<file path="src/rtl/tdm_demux4.sv">
// Receive-side demultiplexer for a bit-interleaved four-channel serial stream.
// Tracks slot/bit position, assembles one WIDTH-bit word per channel and reports framing loss.
module tdm_demux4 #(
   parameter int WIDTH = 8
) (
   input  logic             clk,
   input  logic             rst_n,
   input  logic             din,
   input  logic             din_vld,
   input  logic             frame_start,
   output logic [WIDTH-1:0] ch0,
   output logic [WIDTH-1:0] ch1,
   output logic [WIDTH-1:0] ch2,
   output logic [WIDTH-1:0] ch3,
   output logic             word_vld,
   output logic             frame_err,
   output logic             locked
);

   localparam int BW = $clog2(WIDTH);
   localparam logic [BW-1:0] LAST_BIT = BW'(WIDTH - 1);

   typedef enum logic {S_IDLE, S_RUN} state_t;

   state_t           r_state;
   state_t           w_state_nxt;
   logic [1:0]       r_slot;
   logic [1:0]       w_slot_nxt;
   logic [BW-1:0]    r_bit;
   logic [BW-1:0]    w_bit_nxt;
   logic [WIDTH-1:0] r_sr [4];
   logic [WIDTH-1:0] r_ch [4];
   logic             r_word_vld;
   logic             r_frame_err;
   logic             r_locked;
   logic             w_start;
   logic             w_shift;
   logic             w_load;
   logic             w_err;

   always_comb begin
      w_state_nxt = r_state;
      w_slot_nxt  = r_slot;
      w_bit_nxt   = r_bit;
      w_start     = 1'b0;
      w_shift     = 1'b0;
      w_load      = 1'b0;
      w_err       = 1'b0;
      if (din_vld) begin
         case (r_state)
            S_IDLE: begin
               if (frame_start) begin
                  w_start     = 1'b1;
                  w_state_nxt = S_RUN;
               end
            end
            S_RUN: begin
               if (r_slot == 2'd0 && r_bit == '0) begin
                  // A word boundary must carry frame_start, otherwise sync is gone.
                  if (frame_start) begin
                     w_start = 1'b1;
                  end else begin
                     w_err       = 1'b1;
                     w_state_nxt = S_IDLE;
                  end
               end else if (frame_start) begin
                  w_err   = 1'b1;
                  w_start = 1'b1;
               end else begin
                  w_shift    = 1'b1;
                  w_slot_nxt = r_slot + 2'd1;
                  if (r_slot == 2'd3) begin
                     if (r_bit == LAST_BIT) begin
                        w_load    = 1'b1;
                        w_bit_nxt = '0;
                     end else begin
                        w_bit_nxt = r_bit + BW'(1);
                     end
                  end
               end
            end
            default: w_state_nxt = S_IDLE;
         endcase
      end
      if (w_start) begin
         w_slot_nxt = 2'd1;
         w_bit_nxt  = '0;
      end
   end

   always_ff @(posedge clk or negedge rst_n) begin
      if (!rst_n) begin
         r_state     <= S_IDLE;
         r_slot      <= 2'd0;
         r_bit       <= '0;
         r_word_vld  <= 1'b0;
         r_frame_err <= 1'b0;
         r_locked    <= 1'b0;
         for (int i = 0; i < 4; i++) begin
            r_sr[i] <= '0;
            r_ch[i] <= '0;
         end
      end else begin
         r_state     <= w_state_nxt;
         r_slot      <= w_slot_nxt;
         r_bit       <= w_bit_nxt;
         r_word_vld  <= w_load;
         r_frame_err <= w_err;
         r_locked    <= (w_state_nxt == S_RUN);
         // Bits are written in place, so stale bits of an aborted word are always overwritten.
         if (w_start) begin
            r_sr[0][0] <= din;
         end else if (w_shift) begin
            r_sr[r_slot][r_bit] <= din;
         end
         if (w_load) begin
            r_ch[0] <= r_sr[0];
            r_ch[1] <= r_sr[1];
            r_ch[2] <= r_sr[2];
            r_ch[3] <= {din, r_sr[3][WIDTH-2:0]};
         end
      end
   end

   assign ch0       = r_ch[0];
   assign ch1       = r_ch[1];
   assign ch2       = r_ch[2];
   assign ch3       = r_ch[3];
   assign word_vld  = r_word_vld;
   assign frame_err = r_frame_err;
   assign locked    = r_locked;

endmodule

</file>
<file path="config.mk">
export PLATFORM = asap7
export DESIGN_NAME = tdm_demux4
export DESIGN_NICKNAME = d
export VERILOG_FILES = /design/src/rtl/tdm_demux4.sv
export SDC_FILE = /design/constraint.sdc
export NUM_CORES = 1
export LEC_CHECK = 0
export ABC_AREA = 0
export CAP_MARGIN = 20
export CORE_ASPECT_RATIO = 1.2
export CORE_MARGIN = 1
export CORE_UTILIZATION = 55
export CORNER = WC
export CTS_CLUSTER_SIZE = 40
export DETAILED_ROUTE_END_ITERATION = 10
export DONT_BUFFER_PORTS = 1
export PLACE_DENSITY = 0.73
export REMOVE_ABC_BUFFERS = 1
export SYNTH_ARGS = -nofsm -noshare
export SYNTH_HDL_FRONTEND = slang
export SYNTH_SLANG_ARGS = --single-unit
</file>
<file path="constraint.sdc">
# times in ps, capacitances in fF
create_clock -name clk -period 445 [get_ports clk]
set_clock_uncertainty 10 [all_clocks]
set_input_delay 22.25 -clock clk [delete_from_list [all_inputs] [get_ports clk]]
set_output_delay 22.25 -clock clk [all_outputs]
set_load 2 [all_outputs]
</file>
==> impl_metrics.ini, run 1 <==
[clock_network]
cts_setup_buffers = 0
numCtsBuffers = 9
clock_latency_ps = 98
h-tree-depth = 3
path_clk_slew_ps = 53
cts_root_buf = BUFx2
postCtsHoldBufs = 18
cts_tree = built
clockBufferDepth = 2
clock_sinks = 71

[critical_path]
start_kind = flip-flop
crit_type = reg2reg
path_delay_family = simple AND/OR/NAND/NOR gates
worstPathRequired_ps = 506
slowest_delay_ps = 102
critical_path_buf_inv_count = 2
cp_common_cell = BUFx2
slowest_stage = DFFASRHQNx1
crit_path_max_fanout = 9
crit_chain = BUFx2, OR2x2, OR5x1, NAND2x1, OA21x2, BUFx2
worstPathArrival_ps = 485
endpoint_kind = flip-flop

[layout]
multi_input_area_um2 = 19.8
fillCellCount = 500
final_cell_mix = DFFASRHQNx1 (71), TIEHIx1 (71), INVx1 (67)
area_growth_pct = 15.0
layout.cells.non_filler = 541
final_area_um2 = 59.6
nets = 463
antenna_cells = 0
seq_area_um2 = 26.9
drive_gt1_frac = 0.235

[synthesis]
avgSynthCellArea_um2 = 0.140
yosysTopAreaCellShare = 0.519
synthTopCellsByArea = DFFASRHQNx1 (52%), OA21x2 (7.1%), NAND2x1 (6.1%)
ys_seq_area_frac = 0.519
ys.warnings.count = 1
postSynthCellCount = 369
synth_area_um2 = 51.8
yosysUniqueCellTypes = 27
synth_top_area_cell = DFFASRHQNx1
ys_ff_latch = 71

[global_route]
grt_pass1_vias = 3242
overflow = 0
grt_pass1_wl_mm = 1.53
grt_max_degree = 72
grt_usage = 0.0857

[sta]
slew_viol_final = 0
slew_headroom = 0.473
setup_tns_ps = 0
rsz0062_at_grt = false
hold_viol_final = 0
fin_crit_sh = 0.954
finalCriticalPeriod_ps = 425
worst_pin_slew_ps = 169
finalSetupViolations = 0
clock.fmax_mhz = 2360

[pwr]
power_uw = 390
leakage_uw = 0.549
irDropWorstVdd_mv = 2.53
powerDensity_mw_per_mm2 = 6550

[place]
dpl_cell_area_um2 = 56.1
hpwl_um = 626
dp.cells = 505
port-buffer-count = 0
place_congestion = 0.541

[floorplan]
initial_core_util = 0.559
dieArea_um2 = 137
core_um2 = 92.7
die_w_um = 10.9
row_count = 39
io_pins = 40
fp.dieH_um = 12.6

[routing]
ant_nets = 0
vias = 3490
wl_per_cell_um = 1.68
drtIter0Drc = 132
first_pass_iters = 3
route.detailed.drc = 0
drt-total-wl_um = 908
via_per_inst = 6.45

[flow_run]
cap_violations = 0

[min_path]
min_path_type = in2async

[run_status]
status = complete, no violations
-- registers in the layout (all words and copies together), names as in the netlist, 2 cells and up --
| name | flops |
|---|---|
| r_bit | 3 |
| ch1 | 8 |
| ch2 | 8 |
| r_slot | 2 |
| ch0 | 8 |
| r_sr | 31 |
| ch3 | 8 |
-- path summary, 6_finish.rpt --
check | from | to | slack [ps] | depth (start not counted)
setup / recovery | r_slot[1] | r_sr[4] | 20 | 6
min in group clk | frame_start | r_slot[1] | 28 | 5
setup reg to reg | r_slot[1] | r_sr[4] | 20 | 6
max in group asynchronous | rst_n | r_sr[27] | 346 | 5
hold reg to reg | r_sr[26] | ch0[2] | 68 | 1
hold / removal | rst_n | ch0[6] | 21 | 5
-- routing by layer --
layer  global-route usage  share of wire  wire length (um)  up-vias
M1                      -              -                 -     1317
M2                  0.193           0.36               330     1920
M3                  0.169           0.51               460      206
M4                 0.0248          0.093                84       41
M5                 0.0369          0.033                30        3
M6                      0              0                 0        3
M7                      0         0.0011                 1        -
-- synthesized netlist by cell type --
master       count
BUFx4f           2
OR4x1           16
AO21x1          18
AOI21x1         12
OR5x1            4
OA21x2          36
OAI21x1          1
NOR2x1           7
XOR2x2           1
OR3x1           13
NAND2x1         36
INVx4            1
DFFASRHQNx1     71
AND4x1          19
BUFx3            3
AND3x1          15
BUFx6f           3
BUFx2           14
AOI22x1          1
TIEHIx1          1
INVx2            1
AO32x1           1
OR2x2            8
INVx1           67
OA211x2          2
AND2x2          14
AND5x1           2
-- worst reg2reg max path, delay by kind of cell (launching register included) --
family          cells  stage delay, ps
compound gates      1              35
buf+inv             2              84
flops               1             102
simple gates        3             168
-- through the flow --
step / hold slack, ps / util / setup slack, ps
global route: 17.1 / 0.643 / 12.9
global placement: -14.0 / 0.605 / 41.9
CTS: 0.471 / 0.641 / 22.4
finish: 20.6 / 0.643 / 20.5
detailed placement: -13.8 / 0.605 / 36.8
floorplan: -16.0 / - / -247
-- cell type report --
| cell class | count | share of cell area |
|---|---|---|
| multi-input cells | 206 | 0.333 |
| inverters | 69 | 0.0516 |
| clock buffers | 14 | 0.0276 |
| flip-flops and latches | 71 | 0.452 |
| clock inverters | 2 | 0.00318 |
| well taps | 78 | 0.0382 |
| tie cells | 71 | 0.0521 |
| repair buffers | 30 | 0.0431 |
-- logic make-up after synthesis --
kind of cell              Yosys count  share of synthesized area
AOI/OAI and AO/OA                  71                      0.140
buffers and inverters              91                     0.0971
DFF                                71                      0.519
and+or+nand+nor                   134                      0.239
xor gates and xnor gates            1                    0.00310
other                               1                   0.000844
-- power by group --
part	leakage [uW]	switching, uW	total (uW)	internal [uW]
clock	0.0319	51.4	105	53.3
sequential	0.177	9.68	157	147
combinational	0.340	80.8	129	47.5
total	0.549	142	390	248
Power figures use the tool's default switching activity.
==> run 2: changes to the inputs <==
--- a/config.mk
+++ b/config.mk
@@ -9,13 +9,15 @@
 export CAP_MARGIN = 20
 export CORE_ASPECT_RATIO = 1.2
 export CORE_MARGIN = 1
-export CORE_UTILIZATION = 55
+export CORE_UTILIZATION = 50
 export CORNER = WC
 export CTS_CLUSTER_SIZE = 40
 export DETAILED_ROUTE_END_ITERATION = 10
 export DONT_BUFFER_PORTS = 1
-export PLACE_DENSITY = 0.73
+export HOLD_SLACK_MARGIN = 10.0
+export PLACE_DENSITY = 0.68
 export REMOVE_ABC_BUFFERS = 1
+export SKIP_CTS_REPAIR_TIMING = 1
 export SYNTH_ARGS = -nofsm -noshare
 export SYNTH_HDL_FRONTEND = slang
 export SYNTH_SLANG_ARGS = --single-unit
==> impl_metrics.ini, run 2 (synthesis results as in run 1) <==
[global_route]
grt_max_degree = 72
grt_pass1_wl_mm = 1.46
overflow = 0
grt_usage = 0.0768
grt_pass1_vias = 3169

[critical_path]
rr_endpoint = ch0[2]
crit_path_max_fanout = 29
worstPathRequired_ps = 496
rr_startpoint = r_bit[2]
endpoint_kind = flip-flop
worstPathArrival_ps = 476
crit_type = reg2reg
start_kind = flip-flop
r2r_cells = 5
r2r_setup_slack_ps = 20

[floorplan]
core_um2 = 102
io_pins = 40
fp.dieH_um = 13.2
die_w_um = 11.3
dieArea_um2 = 149
row_count = 41
initial_core_util = 0.507

[place]
place_ws_ps = 15.6
hpwl_um = 629
place_congestion = 0.536
dp.cells = 509
port-buffer-count = 0

[clock_network]
clock_latency_ps = 91
h-tree-depth = 3
cts_tree = built
clock_sinks = 71
cts_root_buf = BUFx4
path_clk_slew_ps = 31
numCtsBuffers = 9
clockBufferDepth = 2

[pwr]
power_uw = 378
irDropWorstVdd_mv = 2.81
powerDensity_mw_per_mm2 = 6390
leakage_uw = 0.538

[sta]
hold_viol_final = 0
clock.fmax_mhz = 2350
rsz0062_at_grt = false
fin_crit_sh = 0.955
worst_pin_slew_ps = 166
setup_ws_ps = 20.0
slew_headroom = 0.481
holdWs_ps = 17.3
slew_viol_final = 0
finalSetupViolations = 0
finalCriticalPeriod_ps = 425

[flow_run]
cap_violations = 0

[layout]
fillCellCount = 603
nets = 460
top_register = r_sr
final_core_util = 0.579
antenna_cells = 0
drive_gt1_frac = 0.229
area_growth_pct = 14.3
layout.cells.non_filler = 541
largest_reg_flops = 31
final_cell_mix = DFFASRHQNx1 (71), TIEHIx1 (71), INVx1 (67)

[min_path]
min_path_type = in2reg
min_to = r_slot[1]
hold_depth = 4
min_from = frame_start

[routing]
route.detailed.drc = 0
via_per_inst = 6.33
wl_per_cell_um = 1.67
ant_nets = 0
vias = 3422
drt-total-wl_um = 902
drtIter0Drc = 147
first_pass_iters = 4

[run_status]
status = complete, no violations
run 2: changes by cell type in the layout (fill, tap and decap cells not counted), sizes merged:
cell and change:
BUF -2, INV -2
run 2: how the worst max path moves through the flow:
stage	start	end	slack, ps	depth (start not counted)
finish	r_bit[2]	ch0[2]	20	5
global route	r_bit[2]	ch2[6]	9	5
CTS	r_bit[0]	r_sr[14]	11	6
detailed placement	r_bit[0]	r_sr[14]	16	6
global placement	r_bit[0]	r_sr[14]	26	6
floorplan	r_bit[0]	ch0[0]	-247	4
run 2: per-stage QoR:
stage	cell area, um2	setup TNS (ps)
floorplan	52.9	-7732
global placement	56.2	0
detailed placement	56.2	0
CTS	57.8	0
global route	59.2	0
finish	59.2	0
run 2: routing by layer:
| layer | global-route usage | routed length, um | vias to the layer above |
|---|---|---|---|
| M7 | 0 | 0 | - |
| M6 | 0 | 0 | 0 |
| M5 | 0.0274 | 35 | 0 |
| M4 | 0.0352 | 98 | 42 |
| M3 | 0.154 | 449 | 209 |
| M2 | 0.162 | 319 | 1861 |
| M1 | - | - | 1310 |
run 2: cell type report:
class | instances | area, um2 | share of cell area
repair buffers | 27 | 2.30 | 0.0389
clock buffers | 15 | 1.59 | 0.0268
flip-flops and latches | 71 | 26.9 | 0.455
tie cells | 71 | 3.11 | 0.0525
inverters | 69 | 3.08 | 0.0520
multi-input cells | 206 | 19.8 | 0.335
well taps | 82 | 2.39 | 0.0404
run 2: where the power goes:
part	total (uW)	leakage [uW]	internal, uW	switching, uW
sequential	158	0.177	148	9.55
clock	93.6	0.0262	48.3	45.2
combinational	127	0.335	46.7	79.9
run 2: critical path, stage by stage, from the launching register on:
cell and delay (ps):
DFFASRHQNx1 96, OR4x1 76, OR4x1 72, BUFx5 65
AND2x2 49, AOI21x1 17
==> run 3: changes to the inputs <==
--- a/config.mk
+++ b/config.mk
@@ -15,7 +15,7 @@
 export DETAILED_ROUTE_END_ITERATION = 10
 export DONT_BUFFER_PORTS = 1
 export HOLD_SLACK_MARGIN = 10.0
-export PLACE_DENSITY = 0.68
+export PLACE_DENSITY_LB_ADDON = 0.08
 export REMOVE_ABC_BUFFERS = 1
 export SKIP_CTS_REPAIR_TIMING = 1
 export SYNTH_ARGS = -nofsm -noshare
==> constraint.sdc (replaced) <==
# times in ps, capacitances in fF
create_clock -name clk -period 420 [get_ports clk]
set_clock_uncertainty 10 [all_clocks]
set_input_delay 21 -clock clk [delete_from_list [all_inputs] [get_ports clk]]
set_output_delay 21 -clock clk [all_outputs]
set_load 2 [all_outputs]
==> impl_metrics.ini, run 3 (synthesis results as in run 1) <==
[run_status]
status = complete, no violations

[sta]
holdWs_ps = 9.63
finalCriticalPeriod_ps = 414
finalSetupViolations = 0
slew_headroom = 0.451
clock.fmax_mhz = 2420
worst_pin_slew_ps = 176
rsz0062_at_grt = true
slew_viol_final = 0
hold_viol_final = 0
fin_crit_sh = 0.986

[critical_path]
endpoint_kind = flip-flop
cp-startpoint = r_bit[0]
start_kind = flip-flop
worstSetupEndpoint = r_sr[10]
crit_path_max_fanout = 19
r2r_setup_slack_ps = 6
worstPathRequired_ps = 495
crit_type = reg2reg
worstPathArrival_ps = 489
r2r_cells = 6
rr_startpoint = r_bit[0]
rr_endpoint = r_sr[10]

[floorplan]
io_pins = 40
initial_core_util = 0.507
core_um2 = 102
row_count = 41
dieArea_um2 = 149
die_w_um = 11.3
fp.dieH_um = 13.2

[layout]
fillCellCount = 574
nets = 475
final_cell_mix = DFFASRHQNx1 (71), TIEHIx1 (71), INVx1 (67)
final_core_util = 0.596
largest_reg_flops = 31
top_register = r_sr
area_growth_pct = 17.6
antenna_cells = 0
final_area_um2 = 61.0
drive_gt1_frac = 0.255

[pwr]
pwr-share-clk = 0.287
power_uw = 438
leakage_uw = 0.575
seq_power_share = 0.381
irDropWorstVdd_mv = 2.81
switching_power_uw = 149
p_int_uw = 289
p_comb_frac = 0.332
powerDensity_mw_per_mm2 = 7190
sw_frac_of_total = 0.340

[min_path]
min_path_type = in2async

[clock_network]
path_clk_slew_ps = 33
clockBufferDepth = 2
clock_sinks = 71
h-tree-depth = 3
cts_root_buf = BUFx4
clock_latency_ps = 90
numCtsBuffers = 9
cts_tree = built

[global_route]
grt_pass1_wl_mm = 1.51
grt_max_degree = 72
grt_usage = 0.0793
use_m3 = 0.156
use_m4 = 0.0288
overflow = 0
busiest_layer = M2
grt_pass1_vias = 3143
use_m2 = 0.180

[routing]
vias = 3557
dr_wl_m4_um = 98
m2Wirelength_um = 338
drt-total-wl_um = 954
wl_m3_um = 486
via_per_inst = 6.39
ant_nets = 0
wl_per_cell_um = 1.71
drtIter0Drc = 104
first_pass_iters = 2
route.detailed.drc = 0

[place]
dpl_cell_area_um2 = 56.7
place_congestion = 0.560
port-buffer-count = 0
hpwl_um = 646

[flow_run]
cap_violations = 0
-- run 3: cell types whose count changed in the layout (fill, tap and decap cells not counted) --
cell    previous run  this run
BUFx10             1         4
BUFx5              1         2
BUFx8              3         4
BUFx2             26        36
BUFx4f             0         1
-- run 3: per-layer routing --
layer  up-vias  share of wire
M7           -              0
M6           0              0
M5           0          0.031
M4          41           0.10
M3         228           0.51
M2        1947           0.35
M1        1341              -
-- run 3: layout make-up --
| type | count | area [um2] | area share |
|---|---|---|---|
| sequential | 71 | 26.9 | 0.442 |
| tie | 71 | 3.11 | 0.0509 |
| timing repair buffer | 42 | 3.48 | 0.0572 |
| multi-input combinational | 206 | 19.8 | 0.325 |
| clock buffer | 16 | 2.16 | 0.0354 |
| tap | 82 | 2.39 | 0.0392 |
| inverter | 69 | 3.08 | 0.0505 |
-- run 3: worst min-delay path by stage --
stage                           to  slack, ps  cells past startpoint
after CTS                   ch3[7]       -118                      0
after global routing      r_bit[0]         12                      4
after floorplan             ch0[0]        -17                      0
after detailed placement    ch3[7]        -15                      0
after global placement      ch3[7]        -15                      0
final                       ch3[7]         10                      4
-- run 3: through the flow --
step / TNS, ps / instances / setup WS [ps]
global placement: 0 / 515 / 16.7
detailed placement: 0 / 515 / 12.8
finish: 0 / 557 / 5.94
floorplan: -8650 / 417 / -272
global route: -12.6 / 557 / -5.14
CTS: 0 / 531 / 7.82
-- run 3: power groups by stage --
stage	clock network [uW]	logic, uW	registers (uW)
global placement	0	130	170
detailed placement	0	131	171
floorplan	0	89.3	183
global route	133	153	168
finish	126	145	167
CTS	128	132	167
-- run 3: critical path: stages (launching register included) --
cell,delay [ps]
DFFASRHQNx1,95
BUFx5,58
AND2x2,49
AND5x1,82
BUFx2,54
AOI21x1,19
OR2x2,37
